==> src/rtl/bcd_nibble_tx_pkg.sv <==
// Shared types, constants and helpers for the BCD nibble serial transmitter.
// Contents: FSM state enum, frame geometry constants, BCD range check.
package bcd_tx_pkg;

  localparam int unsigned FRAME_BITS = 7;
  localparam int unsigned DATA_BITS  = 4;
  localparam int unsigned STATE_W    = 3;
  localparam logic [3:0]  BCD_MAX    = 4'd9;

  typedef enum logic [STATE_W-1:0] {
    TX_IDLE   = 3'd0,
    TX_START  = 3'd1,
    TX_DATA   = 3'd2,
    TX_PARITY = 3'd3,
    TX_STOP   = 3'd4
  } tx_state_t;

  // True when the nibble is a legal decimal digit.
  function automatic logic is_bcd(input logic [3:0] d);
    return d <= BCD_MAX;
  endfunction

endpackage

==> src/rtl/bcd_nibble_tx_if.sv <==
// Digit-in / serial-out bundle of the BCD nibble transmitter.
// master: digit source (drives in_data/in_valid, observes the rest).
// slave : transmitter (drives in_ready, tx_line, busy, input_err).
interface bcd_nibble_tx_if;
  logic [3:0] in_data;
  logic       in_valid;
  logic       in_ready;
  logic       tx_line;
  logic       busy;
  logic       input_err;

  modport master (
    output in_data, in_valid,
    input  in_ready, tx_line, busy, input_err
  );

  modport slave (
    input  in_data, in_valid,
    output in_ready, tx_line, busy, input_err
  );
endinterface

==> src/rtl/bcd_nibble_tx_bit_tick.sv <==
// Bit-period timer: counts 0..CLKS_PER_BIT-1 and wraps.
// Ports: clk, rst_n (sync, active-low), clear (restart period at 0),
//        tick_c (high on the last cycle of each bit period).
module bit_tick #(
  parameter int unsigned CLKS_PER_BIT = 4
) (
  input  logic clk,
  input  logic rst_n,
  input  logic clear,
  output logic tick_c
);

  localparam int unsigned CNT_W = (CLKS_PER_BIT > 1) ? $clog2(CLKS_PER_BIT) : 1;
  localparam logic [CNT_W-1:0] LAST = CNT_W'(CLKS_PER_BIT - 1);

  logic [CNT_W-1:0] cnt;

  // Period counter; clear realigns it to the first cycle of a new frame.
  always_ff @(posedge clk) begin
    if (!rst_n) begin
      cnt <= '0;
    end else if (clear || (cnt == LAST)) begin
      cnt <= '0;
    end else begin
      cnt <= cnt + CNT_W'(1);
    end
  end

  assign tick_c = (cnt == LAST);

endmodule

==> src/rtl/bcd_nibble_tx.sv <==
// BCD digit serial transmitter: accepts a nibble over valid/ready, rejects
// words > 9 with a one-cycle input_err pulse, and sends legal digits LSB-first
// as start(0), d0..d3, even parity, stop(1), each bit CLKS_PER_BIT cycles.
// Ports: clk, rst_n (sync, active-low), bus (slave side of bcd_nibble_tx_if:
//        in_data/in_valid/in_ready handshake, tx_line, busy, input_err).
module bcd_nibble_tx
  import bcd_tx_pkg::*;
#(
  parameter int unsigned CLKS_PER_BIT = 4
) (
  input  logic             clk,
  input  logic             rst_n,
  bcd_nibble_tx_if.slave   bus
);

  localparam logic [STATE_W-1:0] S_IDLE   = STATE_W'(TX_IDLE);
  localparam logic [STATE_W-1:0] S_START  = STATE_W'(TX_START);
  localparam logic [STATE_W-1:0] S_DATA   = STATE_W'(TX_DATA);
  localparam logic [STATE_W-1:0] S_PARITY = STATE_W'(TX_PARITY);
  localparam logic [STATE_W-1:0] S_STOP   = STATE_W'(TX_STOP);

  localparam int unsigned IDX_W    = 2;
  localparam logic [IDX_W-1:0] LAST_IDX = IDX_W'(DATA_BITS - 1);

  logic [STATE_W-1:0]   state, state_d;
  logic [IDX_W-1:0]     bit_idx, idx_d;
  logic [DATA_BITS-1:0] shreg, sh_d;
  logic                 parity, par_d;
  logic                 tx_q, tx_d;
  logic                 busy_q, busy_d;
  logic                 ready_q, ready_d;
  logic                 err_q, err_d;
  logic                 frame_start_c;
  logic                 tick_c;

  bit_tick #(.CLKS_PER_BIT(CLKS_PER_BIT)) u_tick (
    .clk    (clk),
    .rst_n  (rst_n),
    .clear  (frame_start_c),
    .tick_c (tick_c)
  );

  // State and registered outputs.
  always_ff @(posedge clk) begin
    if (!rst_n) begin
      state   <= S_IDLE;
      bit_idx <= '0;
      shreg   <= '0;
      parity  <= 1'b0;
      tx_q    <= 1'b1;
      busy_q  <= 1'b0;
      ready_q <= 1'b0;
      err_q   <= 1'b0;
    end else begin
      state   <= state_d;
      bit_idx <= idx_d;
      shreg   <= sh_d;
      parity  <= par_d;
      tx_q    <= tx_d;
      busy_q  <= busy_d;
      ready_q <= ready_d;
      err_q   <= err_d;
    end
  end

  // Next state plus next values of the registered outputs.
  // ready_q is 0 in the cycle right after reset, so it gates acceptance.
  always_comb begin
    state_d       = state;
    idx_d         = bit_idx;
    sh_d          = shreg;
    par_d         = parity;
    err_d         = 1'b0;
    frame_start_c = 1'b0;

    case (state)
      S_IDLE: begin
        if (bus.in_valid && ready_q) begin
          if (is_bcd(bus.in_data)) begin
            state_d       = S_START;
            sh_d          = bus.in_data;
            par_d         = ^bus.in_data;
            idx_d         = '0;
            frame_start_c = 1'b1;
          end else begin
            err_d = 1'b1;
          end
        end
      end
      S_START: begin
        if (tick_c) begin
          state_d = S_DATA;
          idx_d   = '0;
        end
      end
      S_DATA: begin
        if (tick_c) begin
          sh_d = {1'b0, shreg[DATA_BITS-1:1]};
          if (bit_idx == LAST_IDX) begin
            state_d = S_PARITY;
          end else begin
            idx_d = bit_idx + IDX_W'(1);
          end
        end
      end
      S_PARITY: begin
        if (tick_c) state_d = S_STOP;
      end
      S_STOP: begin
        if (tick_c) state_d = S_IDLE;
      end
      default: state_d = S_IDLE;
    endcase

    // Line level for the state being entered, so tx follows accept by one cycle.
    case (state_d)
      S_START:  tx_d = 1'b0;
      S_DATA:   tx_d = sh_d[0];
      S_PARITY: tx_d = par_d;
      default:  tx_d = 1'b1;
    endcase

    busy_d  = (state_d != S_IDLE);
    ready_d = (state_d == S_IDLE);
  end

  assign bus.tx_line   = tx_q;
  assign bus.busy      = busy_q;
  assign bus.in_ready  = ready_q;
  assign bus.input_err = err_q;

endmodule

==> src/flat_wrapper.sv <==
// flat-port wrapper written by rule: the top's interface ports become plain ports
module bcd_nibble_tx_flat import bcd_tx_pkg::*;
#(
  parameter int unsigned CLKS_PER_BIT = 4
)
  (clk, rst_n, bus_in_data, bus_in_valid, bus_in_ready, bus_tx_line, bus_busy, bus_input_err);
  bcd_nibble_tx_if bus_i ();
  input  logic clk;
  input  logic rst_n;
  input wire logic [$bits(bus_i.in_data)-1:0] bus_in_data;
  input wire logic [$bits(bus_i.in_valid)-1:0] bus_in_valid;
  output wire logic [$bits(bus_i.in_ready)-1:0] bus_in_ready;
  output wire logic [$bits(bus_i.tx_line)-1:0] bus_tx_line;
  output wire logic [$bits(bus_i.busy)-1:0] bus_busy;
  output wire logic [$bits(bus_i.input_err)-1:0] bus_input_err;
  assign bus_i.in_data = bus_in_data;
  assign bus_i.in_valid = bus_in_valid;
  assign bus_in_ready = bus_i.in_ready;
  assign bus_tx_line = bus_i.tx_line;
  assign bus_busy = bus_i.busy;
  assign bus_input_err = bus_i.input_err;
  bcd_nibble_tx #(.CLKS_PER_BIT(CLKS_PER_BIT)) u_core (.clk(clk), .rst_n(rst_n), .bus(bus_i));
endmodule
==> config.mk <==
export PLATFORM = ihp-sg13g2
export DESIGN_NAME = bcd_nibble_tx_flat
export DESIGN_NICKNAME = d
export VERILOG_FILES = /design/src/rtl/bcd_nibble_tx_pkg.sv /design/src/rtl/bcd_nibble_tx_if.sv /design/src/rtl/bcd_nibble_tx_bit_tick.sv /design/src/rtl/bcd_nibble_tx.sv /design/src/flat_wrapper.sv
export SDC_FILE = /design/constraint.sdc
export NUM_CORES = 1
export LEC_CHECK = 0
export BUFFER_PORTS_ARGS = -buffer_cell sg13g2_buf_4
export CELL_PAD_IN_SITES_DETAIL_PLACEMENT = 0
export CELL_PAD_IN_SITES_GLOBAL_PLACEMENT = 2
export CORE_AREA = 20 20 89 92
export DETAILED_ROUTE_END_ITERATION = 10
export DIE_AREA = 0 0 109 112
export GPL_ROUTABILITY_DRIVEN = 0
export PLACE_DENSITY = 0.77
export SLEW_MARGIN = 20
export SYNTH_ARGS = -nofsm -noshare
export SYNTH_HDL_FRONTEND = slang
export SYNTH_SLANG_ARGS = --single-unit
==> constraint.sdc <==
create_clock -name clk -period 1.1 [get_ports clk]
set_input_delay 0 -clock clk [delete_from_list [all_inputs] [get_ports clk]]
set_output_delay 0 -clock clk [all_outputs]
set_load 0.05 [all_outputs]
==> metrics.md, run 1 <==
| Metric | Value |
|---|---|
| Post-synthesis xor/xnor area fraction | `about 2.8%` |
| Hold Crit Depth | `3` |
| Largest cells by area after synthesis | `dfrbpq_1 (51%), nor2_1 (5.6%), a21oi_1 (4.7%), nand3_1 (4.7%), nand2_1 (2.8%)` |
| Total grt overflow | `0` |
| Leak | `about 170 nW` |
| Share of cells above drive strength 1 | `between 15 and 20%` |
| DRT Metal2 WL | `~1.5 mm` |
| Tot Pwr | `between 1 and 1.5 mW` |
| Final ANT Viol Nets | `0` |
| Clock Tree Root | `buf_2` |
| Fmax | `1.02 GHz` |
| Tcrit/Tclk final | `89.5%` |
| Vias per Instance | `about 5.5` |
| Yosys cell types | `24` |
| Outcome | `completed` |
| Sw Ratio | `between 10% and 20%` |
| DR WL/cell | `20.6 µm` |
| Largest family of logic cells by synthesized area | `simple AND/OR/NAND/NOR gates` |
| Drt drc | `0` |
| Fin Setup TNS | `0 ns` |
| CP Launch Type | `register` |
| Fin cells | `roughly 140` |
| Synthesized instance count | `95` |
| Metal3 routed wirelength | `between 1 and 1.5 mm` |
| GRT Util Overall | `3.55%` |
| Die height | `112 µm` |
| Max Cap Viol | `0` |
| CP Class | `register to register` |
| Initial antenna violation count | `0` |
| Worst slew margin | `91.9%` |
| Worst-path clk slew | `0.05 ns` |
| Clock skew | `~0.0054 ns` |
| Tap cells | `0` |
| Area Overhead vs Synth | `25.9%` |
| Max-fanout violation count | `0` |
| DRT iter0 DRCs | `slightly below 70` |
| Antenna Cells | `0` |
| Comb power frac | `11.2%` |
| Synth top area share | `a little over 50%` |
| Synth Register Bits | `16` |
| CP max FO | `5` |
| Ys Warns | `1` |
| Most used cell, CP | `buf_1` |
| IO buf count | `10` |
| Post-Syn Area | `approximately 1500 µm²` |
| CP peak stage delay | `0.20 ns` |
| Die X | `109 µm` |
| CTS tree | `built` |
| Starting Density | `~33%` |
| Worst-Margin Slew | `0.204 ns` |
| Area share of and/or/nand/nor cells after synthesis | `between 20% and 30%` |
| Layout Nets | `between 100 and 150` |
| H-tree depth | `2` |
| Hold Path Class | `input port to register` |
| Worst Setup End Kind | `register` |
| Slew Limit Fails | `0` |
| CTS Buf Count | `5` |
| Worst skew pair latency | `roughly 0.19 ns` |
| Clock Power Share | `between 10% and 20%` |
| Post-synthesis mux area share | `about 2.3%` |
| First-pass GRT wire length | `~4.7 mm` |
| Worst vdd ir | `around 4.8 mV` |
| CORE AREA | `~4700 µm²` |
| Num ports | `11` |
| Sw Pwr | `around 0.22 mW` |
| Post-synthesis sequential area ratio | `between 50 and 60%` |
| Post-synthesis average cell area | `around 16 µm²` |
| WP data arrival | `between 1 and 1.5 ns` |
| Seq pwr share | `70.3%` |
| Data required, critical path | `between 1 and 1.5 ns` |
| CP cell instances | `nor2b_1 -> nand4_1 -> buf_1 -> buf_1 -> nand2_1 -> nor2_1` |
| P_int | `~0.97 mW` |
| Reg2reg path depth | `6` |
| DR vias | `750` |
| Critical path's slowest cell | `dfrbpq_1` |
| WL Metal4 | `approximately 74 µm` |
| Compound-Gate Fraction of Synth Area | `10.8%` |
| Final setup viols | `0` |
| RSZ-0062 raised after global routing | `false` |
| PD cells | `approximately 610 nW/µm²` |
| Vias in the first global route | `791` |
| Die ar. | `12200 µm²` |
| Endpoints failing hold | `0` |
| Clk buf depth | `2` |
| Std cell rows | `18` |
| Hpwl dp | `around 2.2 mm` |
| Drt total wl | `2.80 mm` |
| Cells after DPL | `128` |
| CTS Sinks | `16` |
| Largest net degree at the start of global routing | `7` |
| Router iterations before antenna repair | `4` |
| Leading area contributor after synthesis | `dfrbpq_1` |
| Post-layout minimum cycle time | `between 0.9 and 1 ns` |
==> cell type report <==
cell class	instances	area (µm²)
inverters	3	16.3
flip-flops and latches	16	789
tie cells	16	116
clock buffers	5	45.4
repair buffers	24	265
multi-input cells	72	717
fillers	317	2720
==> Yosys cell counts <==
library cell,count
nor2b_1,4
nor2_2,1
nor2_1,12
mux2_1,2
and2_1,4
nand3_1,8
dfrbpq_1,16
xnor2_1,3
a21oi_1,8
and3_1,3
nor4_1,2
nand2_1,6
tiehi,1
and4_1,2
nand4_1,4
o21ai_1,4
a22oi_1,4
inv_1,3
a221oi_1,1
or2_1,2
buf_8,1
nand2b_1,1
buf_1,2
nor3_1,1
==> critical path: cells and delay by family (launching register included) <==
family	cells	cell delay [ns]
buffers and inverters	2	0.24
AND/OR/NAND/NOR	4	0.44
flip-flops	1	0.20
==> cell families after synthesis <==
group                     count (synthesis)
AOI/OAI and AO/OA                        17
and+or+nand+nor                          50
DFF                                      16
buffers and inverters                     6
other                                     1
xor gates and xnor gates                  3
muxes                                     2
==> stage by stage <==
stage / hold WS, ns / cell area [µm²] / setup slack, ns / utilization, %
after global routing: 0.0297 / 1950 / 0.00799 / 41.7
after global placement: 0.161 / 1840 / 0.0564 / 39.5
final: 0.0528 / 1950 / 0.115 / 41.7
after detailed placement: 0.163 / 1840 / 0.0485 / 39.5
after CTS: 0.0399 / 1920 / 0.0325 / 41.1
after floorplan: 0.0807 / 1660 / 0.0136 / -
==> state kept, by name (all words and copies together), names as in the netlist <==
name	cells
u_core.state	3
u_core.bus.in_ready	1
u_core.shreg	4
u_core.bus.input_err	1
u_core.bus.busy	1
u_core.parity	1
u_core.bus.tx_line	1
u_core.bit_idx	2
u_core.u_tick.cnt	2
==> layer usage <==
metal | GRT usage [%] | share of wire (%) | vias up
Metal5 | 0 | 0 | -
Metal4 | 0 | 2.6 | 0
Metal3 | 5.49 | 43 | 18
Metal2 | 9.27 | 55 | 316
Metal1 | - | - | 416
==> placed cells by master, fill, tap and decap left out, types with 2 or more instances in the layout <==
| cell | n |
|---|---|
| nor2_1 | 12 |
| dlygate4sd3_1 | 2 |
| and2_1 | 4 |
| xnor2_1 | 3 |
| and4_1 | 2 |
| nor2b_1 | 3 |
| nand2_1 | 6 |
| o21ai_1 | 4 |
| a21oi_1 | 8 |
| mux2_1 | 2 |
| nand3_1 | 8 |
| tiehi | 16 |
| nand4_1 | 4 |
| a22oi_1 | 4 |
| inv_1 | 3 |
| buf_1 | 12 |
| dfrbpq_1 | 13 |
| dfrbpq_2 | 3 |
| buf_4 | 10 |
| and3_1 | 3 |
| or2_1 | 2 |
| buf_2 | 5 |
==> power groups by stage <==
stage	sequential, mW	clock, mW	combinational (mW)
2_1_floorplan	0.855	0	0.0640
3_3_place_gp	0.842	0	0.127
3_5_place_dp	0.843	0	0.126
4_1_cts	0.831	0.231	0.131
5_1_grt	0.835	0.255	0.146
6_report	0.835	0.219	0.133
==> repair_timing <==
item,4_1_cts,5_1_grt
hold buffers,2,0
setup buffers,0,1
setup endpoints to repair,0,4
gates resized for setup,0,5
hold endpoints to repair,4,0
==> path summary, 6_finish.rpt <==
| check | start | to | slack, ns |
|---|---|---|---|
| setup / recovery | u_core.bus.in_ready | u_core.u_tick.cnt[1] | 0.12 |
| setup reg to reg | u_core.bus.in_ready | u_core.u_tick.cnt[1] | 0.12 |
| hold / removal | bus_in_data[0] | u_core.shreg[0] | 0.05 |
| hold reg to reg | u_core.u_tick.cnt[0] | u_core.u_tick.cnt[0] | 0.30 |
No activity file was read; power rests on OpenSTA's default activity.
==> run 2, diff against run 1 <==
- CORE_AREA: 20 20 89 92 -> 20 20 88 91
- CTS_BUF_LIST: default -> sg13g2_buf_8
- DIE_AREA: 0 0 109 112 -> 0 0 108 111
- PLACE_DENSITY: 0.77 -> 0.79
==> run 2 against run 1 <==
Against the previous run: global-route usage about the same; clock-buffer cell count did not move; critical path depth is the same; register-to-register slack worse by 0.03 ns.
==> metrics.md, run 2 (synthesized netlist as in run 1, its figures left out) <==
| Metric | Value |
|---|---|
| Outcome | `completed` |
| IO buf count | `10 (unchanged)` |
| WP data arrival | `1.03 ns (-0.03 ns)` |
| Cells after DPL | `127 (-0.78%)` |
| Data required, critical path | `1.11 ns (-0.07 ns)` |
| Worst slew margin | `91.4% (-0.48 points)` |
| Clk buf depth | `2 (unchanged)` |
| CTS Buf Count | `5 (unchanged)` |
| Num ports | `11 (unchanged)` |
| CP Launch Type | `register` |
| Hpwl dp | `2.15 mm (-1.8%)` |
| Fmax | `0.984 GHz (-3.1%)` |
| Drt drc | `0 (unchanged)` |
| DR vias | `760 (+1.3%)` |
| Die X | `108 µm (-0.92%)` |
| Antenna Cells | `0 (unchanged)` |
| Worst skew pair latency | `0.14 ns (-0.05 ns)` |
| DRT iter0 DRCs | `37 (-46%)` |
| Final setup viols | `0 (unchanged)` |
| CP max FO | `5 (unchanged)` |
| Largest regs | `u_core.shreg: 4 flops, u_core.state: 3 flops` |
| Largest net degree at the start of global routing | `7 (unchanged)` |
| Endpoints failing hold | `0 (unchanged)` |
| Most frequent cells in the layout | `dfrbpq_1 (16), tiehi (16), nor2_1 (12)` |
| Worst-path clk slew | `0.02 ns (-0.03 ns)` |
| Total grt overflow | `0 (unchanged)` |
| Starting Density | `33.6% (+0.47 points)` |
| CORE AREA | `4600 µm² (-1.4%)` |
| Share of cells above drive strength 1 | `12.9% (-2.6 points)` |
| PD cells | `743 nW/µm² (+22%)` |
| Die height | `111 µm (-0.89%)` |
| Drt total wl | `2.65 mm (-5.4%)` |
| CTS Hold Bufs | `0 (-2)` |
| Max-fanout violation count | `0 (unchanged)` |
| DR WL/cell | `20.0 µm (-2.5%)` |
| Leak | `173 nW (+0.48%)` |
| Die ar. | `12000 µm² (-1.8%)` |
| Tcrit/Tclk final | `92.3% (+2.8 points)` |
| Fin Setup TNS | `0 ns (unchanged)` |
| Max Cap Viol | `0 (unchanged)` |
| Std cell rows | `18 (unchanged)` |
| Layout Nets | `141 (-2.8%)` |
| RSZ-0062 raised after global routing | `false` |
| Worst-Margin Slew | `0.216 ns (+0.0120 ns)` |
| Final ANT Viol Nets | `0 (unchanged)` |
| CTS Sinks | `16 (unchanged)` |
| Slew Limit Fails | `0 (unchanged)` |
| Top reg by flops | `u_core.shreg` |
| Router iterations before antenna repair | `4 (unchanged)` |
| Vias per Instance | `5.76 (+4.4%)` |
| Worst Setup End Kind | `register` |
| WHS | `0.0269 ns (-0.0259 ns)` |
| CTS tree | `built` |
| Initial antenna violation count | `0 (unchanged)` |
| GRT Util Overall | `3.57% (+0.014 points)` |
| Area Overhead vs Synth | `26.4%` |
| CP Class | `register to register` |
| Clock skew | `0.00138 ns (-0.00404 ns)` |
| Worst vdd ir | `6.33 mV (+32%)` |
| Largest register FFs | `4 (unchanged)` |
| H-tree depth | `2 (unchanged)` |
| Fin cells | `132 (-2.9%)` |
| First-pass GRT wire length | `4.50 mm (-4.1%)` |
| Clock Tree Root | `buf_8` |
| Vias in the first global route | `768 (-2.9%)` |
| Tap cells | `0 (unchanged)` |
| Post-layout minimum cycle time | `1.02 ns (+0.0312 ns)` |
| Hold Path Class | `input port to register` |
-- run 2: power by group --
group	internal (mW)	switching, mW	total [mW]
logic	0.0550	0.0699	0.125
clock network	0.334	0.158	0.492
registers	0.821	0.0147	0.836
total	1.21	0.243	1.45
-- run 2: metrics by stage --
step / instance area, µm² / power, mW / worst slack, ns / utilization [%]
3_3_place_gp: 1840 / 0.967 / 0.0799 / 39.9
5_1_grt: 1960 / 1.51 / 0.0142 / 42.5
3_5_place_dp: 1840 / 0.967 / 0.0658 / 39.9
4_1_cts: 1950 / 1.47 / 0.0568 / 42.4
2_1_floorplan: 1660 / 0.919 / 0.0136 / -
6_report: 1960 / 1.45 / 0.0842 / 42.5
-- run 2: final timing paths --
kind                   start                 end  slack [ns]  cells past startpoint
max          u_core.state[2]   u_core.bit_idx[1]        0.08                      6
max reg2reg  u_core.state[2]   u_core.bit_idx[1]        0.08                      6
min reg2reg  u_core.shreg[0]     u_core.shreg[0]        0.30                      2
min                    rst_n  u_core.bus.tx_line        0.03                      2
-- run 2: cell type report --
type	count	area (µm²)
inverters	3	16.3
clock buffers	5	118
repair buffers	20	220
fillers	300	2650
multi-input cells	72	702
tie cells	16	116
flip-flops and latches	16	784
-- run 2: metal layers --
layer | GRT usage (%) | wire length [µm]
Metal5 | 0 | 0
Metal2 | 9.42 | 1450
Metal3 | 5.45 | 1090
Metal4 | 0 | 102
-- run 2: timing repair --
action	CTS	global route
gates resized for setup	0	1
endpoints found under the setup margin	0	3
endpoints found under the hold margin	0	0
setup buffers	0	0
-- run 2: worst max-delay path, cell delays in order (launching register included) --
cell	delay, ns
dfrbpq_1	0.23
buf_2	0.13
nor2b_1	0.05
nor2b_1	0.08
a221oi_1	0.22
o21ai_1	0.11
a21oi_1	0.08
==> run 3, diff against run 2 <==
- CORE_AREA: 20 20 88 91 -> 20 20 89 92
- DIE_AREA: 0 0 108 111 -> 0 0 109 112
- PLACE_DENSITY: 0.79 -> 0.78
- SYNTH_HIERARCHICAL: default -> 1
==> run 3 against run 2 <==
Against the previous run: die area is 1.8% higher; sequential cell count stayed put; design area is 1.0% lower; clock skew hardly changed; clock power hardly changed.
==> metrics.md, run 3 <==
| Metric | Value |
|---|---|
| Post-synthesis mux area share | `2.41% (+0.061 points)` |
| Post-synthesis xor/xnor area fraction | `2.75% (-0.065 points)` |
| Largest family of logic cells by synthesized area | `simple AND/OR/NAND/NOR gates` |
| Top_reg_cell synth | `dfrbpq_1` |
| Total grt overflow | `0 (unchanged)` |
| Drt total wl | `2.52 mm (-4.8%)` |
| Post-synthesis sequential area ratio | `49.5% (-1.2 points)` |
| Tap cells | `0 (unchanged)` |
| Num ports | `11 (unchanged)` |
| CP cell instances | `nor2_2 -> and4_1 -> buf_1 -> nor2_1 -> nand2_1 -> a21oi_1` |
| CP Class | `register to register` |
| Synth top area share | `49.5% (-1.2 points)` |
| Die X | `109 µm (+0.93%)` |
| Worst Setup End Kind | `register` |
| Most frequent cells in the layout | `dfrbpq_1 (16), tiehi (16), buf_4 (10), a21oi_1 (10), nor2_1 (9)` |
| Top-count cell post-synth | `dfrbpq_1` |
| DRT iter0 DRCs | `41 (+11%)` |
| Clock Tree Root | `buf_8` |
| H-tree depth | `2 (unchanged)` |
| Layout Nets | `138 (-2.1%)` |
| Synth Register Bits | `16 (unchanged)` |
| Area share of and/or/nand/nor cells after synthesis | `25.7% (-3.8 points)` |
| CP peak stage delay | `0.23 ns (about the same)` |
| P_int | `1.22 mW (+0.52%)` |
| Vias per Instance | `5.38 (-6.6%)` |
| Top delay family on crit path | `simple AND/OR/NAND/NOR gates` |
| Clock skew | `0.00140 ns (+0.0000213 ns)` |
| Share of cells above drive strength 1 | `16.3% (+3.4 points)` |
| DR vias | `694 (-8.7%)` |
| Fmax | `1.00 GHz (+1.7%)` |
| Antenna Cells | `0 (unchanged)` |
| Max Cap Viol | `0 (unchanged)` |
| CP Launch Type | `register` |
| Starting Density | `33.9% (+0.31 points)` |
| CTS Buf Count | `5 (unchanged)` |
| Largest regs | `u_core/shreg: 4 flops, u_core/state: 3 flops` |
| PnR worst setup slack | `0.101 ns (+0.0167 ns)` |
| Largest register FFs | `4 (unchanged)` |
| Slew Limit Fails | `0 (unchanged)` |
| Hpwl dp | `1.99 mm (-7.1%)` |
| Final Core Density | `41.5% (-1.0 points)` |
| Data required, critical path | `1.12 ns (about the same)` |
| Die height | `112 µm (+0.90%)` |
| CORE AREA | `4670 µm² (+1.4%)` |
| WP data arrival | `1.01 ns (-0.02 ns)` |
| CP max FO | `6 (+1)` |
| Hold Path Class | `input port to register` |
| Endpoints failing hold | `0 (unchanged)` |
| Worst skew pair latency | `0.14 ns (about the same)` |
| Sw Ratio | `16.3% (-0.45 points)` |
| Worst Path Buf+Inv | `1 (unchanged)` |
| Layout filler cell count | `305 (+1.7%)` |
| Clock Power Share | `33.7% (-0.2 points)` |
| Final ANT Viol Nets | `0 (unchanged)` |
| Clk buf depth | `2 (unchanged)` |
| CTS Sinks | `16 (unchanged)` |
| Largest cells by area after synthesis | `dfrbpq_1 (49%), a21oi_1 (5.7%), nor2_1 (4.1%), and2_1 (4.0%), o21ai_1 (4.0%)` |
| Post-synthesis average cell area | `16.3 µm² (+0.23%)` |
| Synthesized instance count | `97 (+2.1%)` |
| Outcome | `completed` |
| Die ar. | `12200 µm² (+1.8%)` |
| Leak | `178 nW (+3.0%)` |
| Router iterations before antenna repair | `4 (unchanged)` |
| Cells after DPL | `124 (-2.4%)` |
| Post-Syn Area | `1580 µm² (+2.3%)` |
| Setup WS pre-CTS | `0.0453 ns (-0.0205 ns)` |
| Worst vdd ir | `5.74 mV (-9.4%)` |
| Leading area contributor after synthesis | `dfrbpq_1` |
| Fin cells | `129 (-2.3%)` |
| Area Overhead vs Synth | `22.2%` |
| Worst-path clk slew | `0.02 ns (about the same)` |
| Seq pwr share | `57.2% (-0.4 points)` |
| Yosys cell types | `29 (+21%)` |
| Vias in the first global route | `749 (-2.5%)` |
| Final setup viols | `0 (unchanged)` |
| Fin Setup TNS | `0 ns (unchanged)` |
| Std cell rows | `18 (unchanged)` |
| CTS tree | `built` |
| Critical path's slowest cell | `dfrbpq_1` |
| PD cells | `750 nW/µm² (+1.0%)` |
| Post-layout minimum cycle time | `0.999 ns (-0.0167 ns)` |
| Worst slew margin | `93.6% (+2.2 points)` |
| DR WL/cell | `19.5 µm (-2.6%)` |
| Drt drc | `0 (unchanged)` |
| Ys Warns | `5 (+4)` |
| Commonest cells in the netlist | `dfrbpq_1 (16), a21oi_1 (10), nor2_1 (9)` |
| Initial antenna violation count | `0 (unchanged)` |
| RSZ-0062 raised after global routing | `false` |
| Max-fanout violation count | `0 (unchanged)` |
| IO buf count | `10 (unchanged)` |
| Largest net degree at the start of global routing | `8 (+1)` |
| Sw Pwr | `0.236 mW (-2.7%)` |
| Compound-Gate Fraction of Synth Area | `12.8% (+2.0 points)` |
| Comb power frac | `9.0% (+0.4 points)` |
| Tcrit/Tclk final | `90.8% (-1.5 points)` |
| Top reg by flops | `u_core/shreg` |
| First-pass GRT wire length | `4.36 mm (-3.2%)` |
| Post-CTS setup buffer count | `0 (unchanged)` |
| Tot Pwr | `1.45 mW (about the same)` |
| Worst-Margin Slew | `0.160 ns (-0.0557 ns)` |
| GRT Util Overall | `3.44% (-0.12 points)` |
run 3: path summary, 6_finish.rpt:
path | startpoint | to | slack, ns | cells after the start
max reg2reg | u_core/state[1] | u_core/shreg[2] | 0.10 | 6
max | u_core/state[1] | u_core/shreg[2] | 0.10 | 6
min reg2reg | u_core/u_tick/cnt[0] | u_core/u_tick/cnt[0] | 0.27 | 1
min | rst_n | u_core/state[0] | 0.04 | 2
run 3: cell families after synthesis:
group | Yosys count
buf+inv | 9
compound gates | 21
flops | 16
mux | 2
xor+xnor | 3
simple gates | 44
other cells | 2
run 3: metal layers:
| metal | routed length, µm | vias up | track usage, % |
|---|---|---|---|
| Metal1 | - | 389 | - |
| Metal2 | 1380 | 296 | 8.82 |
| Metal3 | 1100 | 9 | 5.43 |
| Metal4 | 40 | 0 | 0 |
| Metal5 | 0 | - | 0 |
run 3: worst reg2reg max path: stages (launching register included):
cell and delay (ns):
dfrbpq_1 0.23, nor2_2 0.10, and4_1 0.22, buf_1 0.15, nor2_1 0.07, nand2_1 0.05, a21oi_1 0.06
run 3: final cells by class:
type / instances / area, µm² / area share (%)
Timing Repair Buffer: 16 / 189 / 9.75
Multi-Input combinational cell: 70 / 697 / 36.0
Clock buffer: 5 / 118 / 6.09
Inverter: 6 / 32.7 / 1.69
Sequential cell: 16 / 784 / 40.5
Tie cell: 16 / 116 / 6.00
run 3: stage by stage:
step                      hold slack, ns  area, µm²
after floorplan                   0.0807       1690
after global placement             0.175       1810
after detailed placement           0.182       1810
after CTS                         0.0343       1930
after global routing              0.0365       1940
final                             0.0384       1940
run 3: timing repair:
item,CTS,global route
hold buffers,0,0
gates resized for setup,0,2
hold endpoints to repair,0,0
endpoints found under the setup margin,0,6
run 3: power by group through the flow:
stage                     logic [mW]  clock network, mW  registers, mW
after floorplan               0.0741                  0          0.852
after global placement         0.130                  0          0.837
after detailed placement       0.130                  0          0.838
after CTS                      0.131              0.503          0.832
after global routing           0.145              0.530          0.834
final                          0.131              0.490          0.832
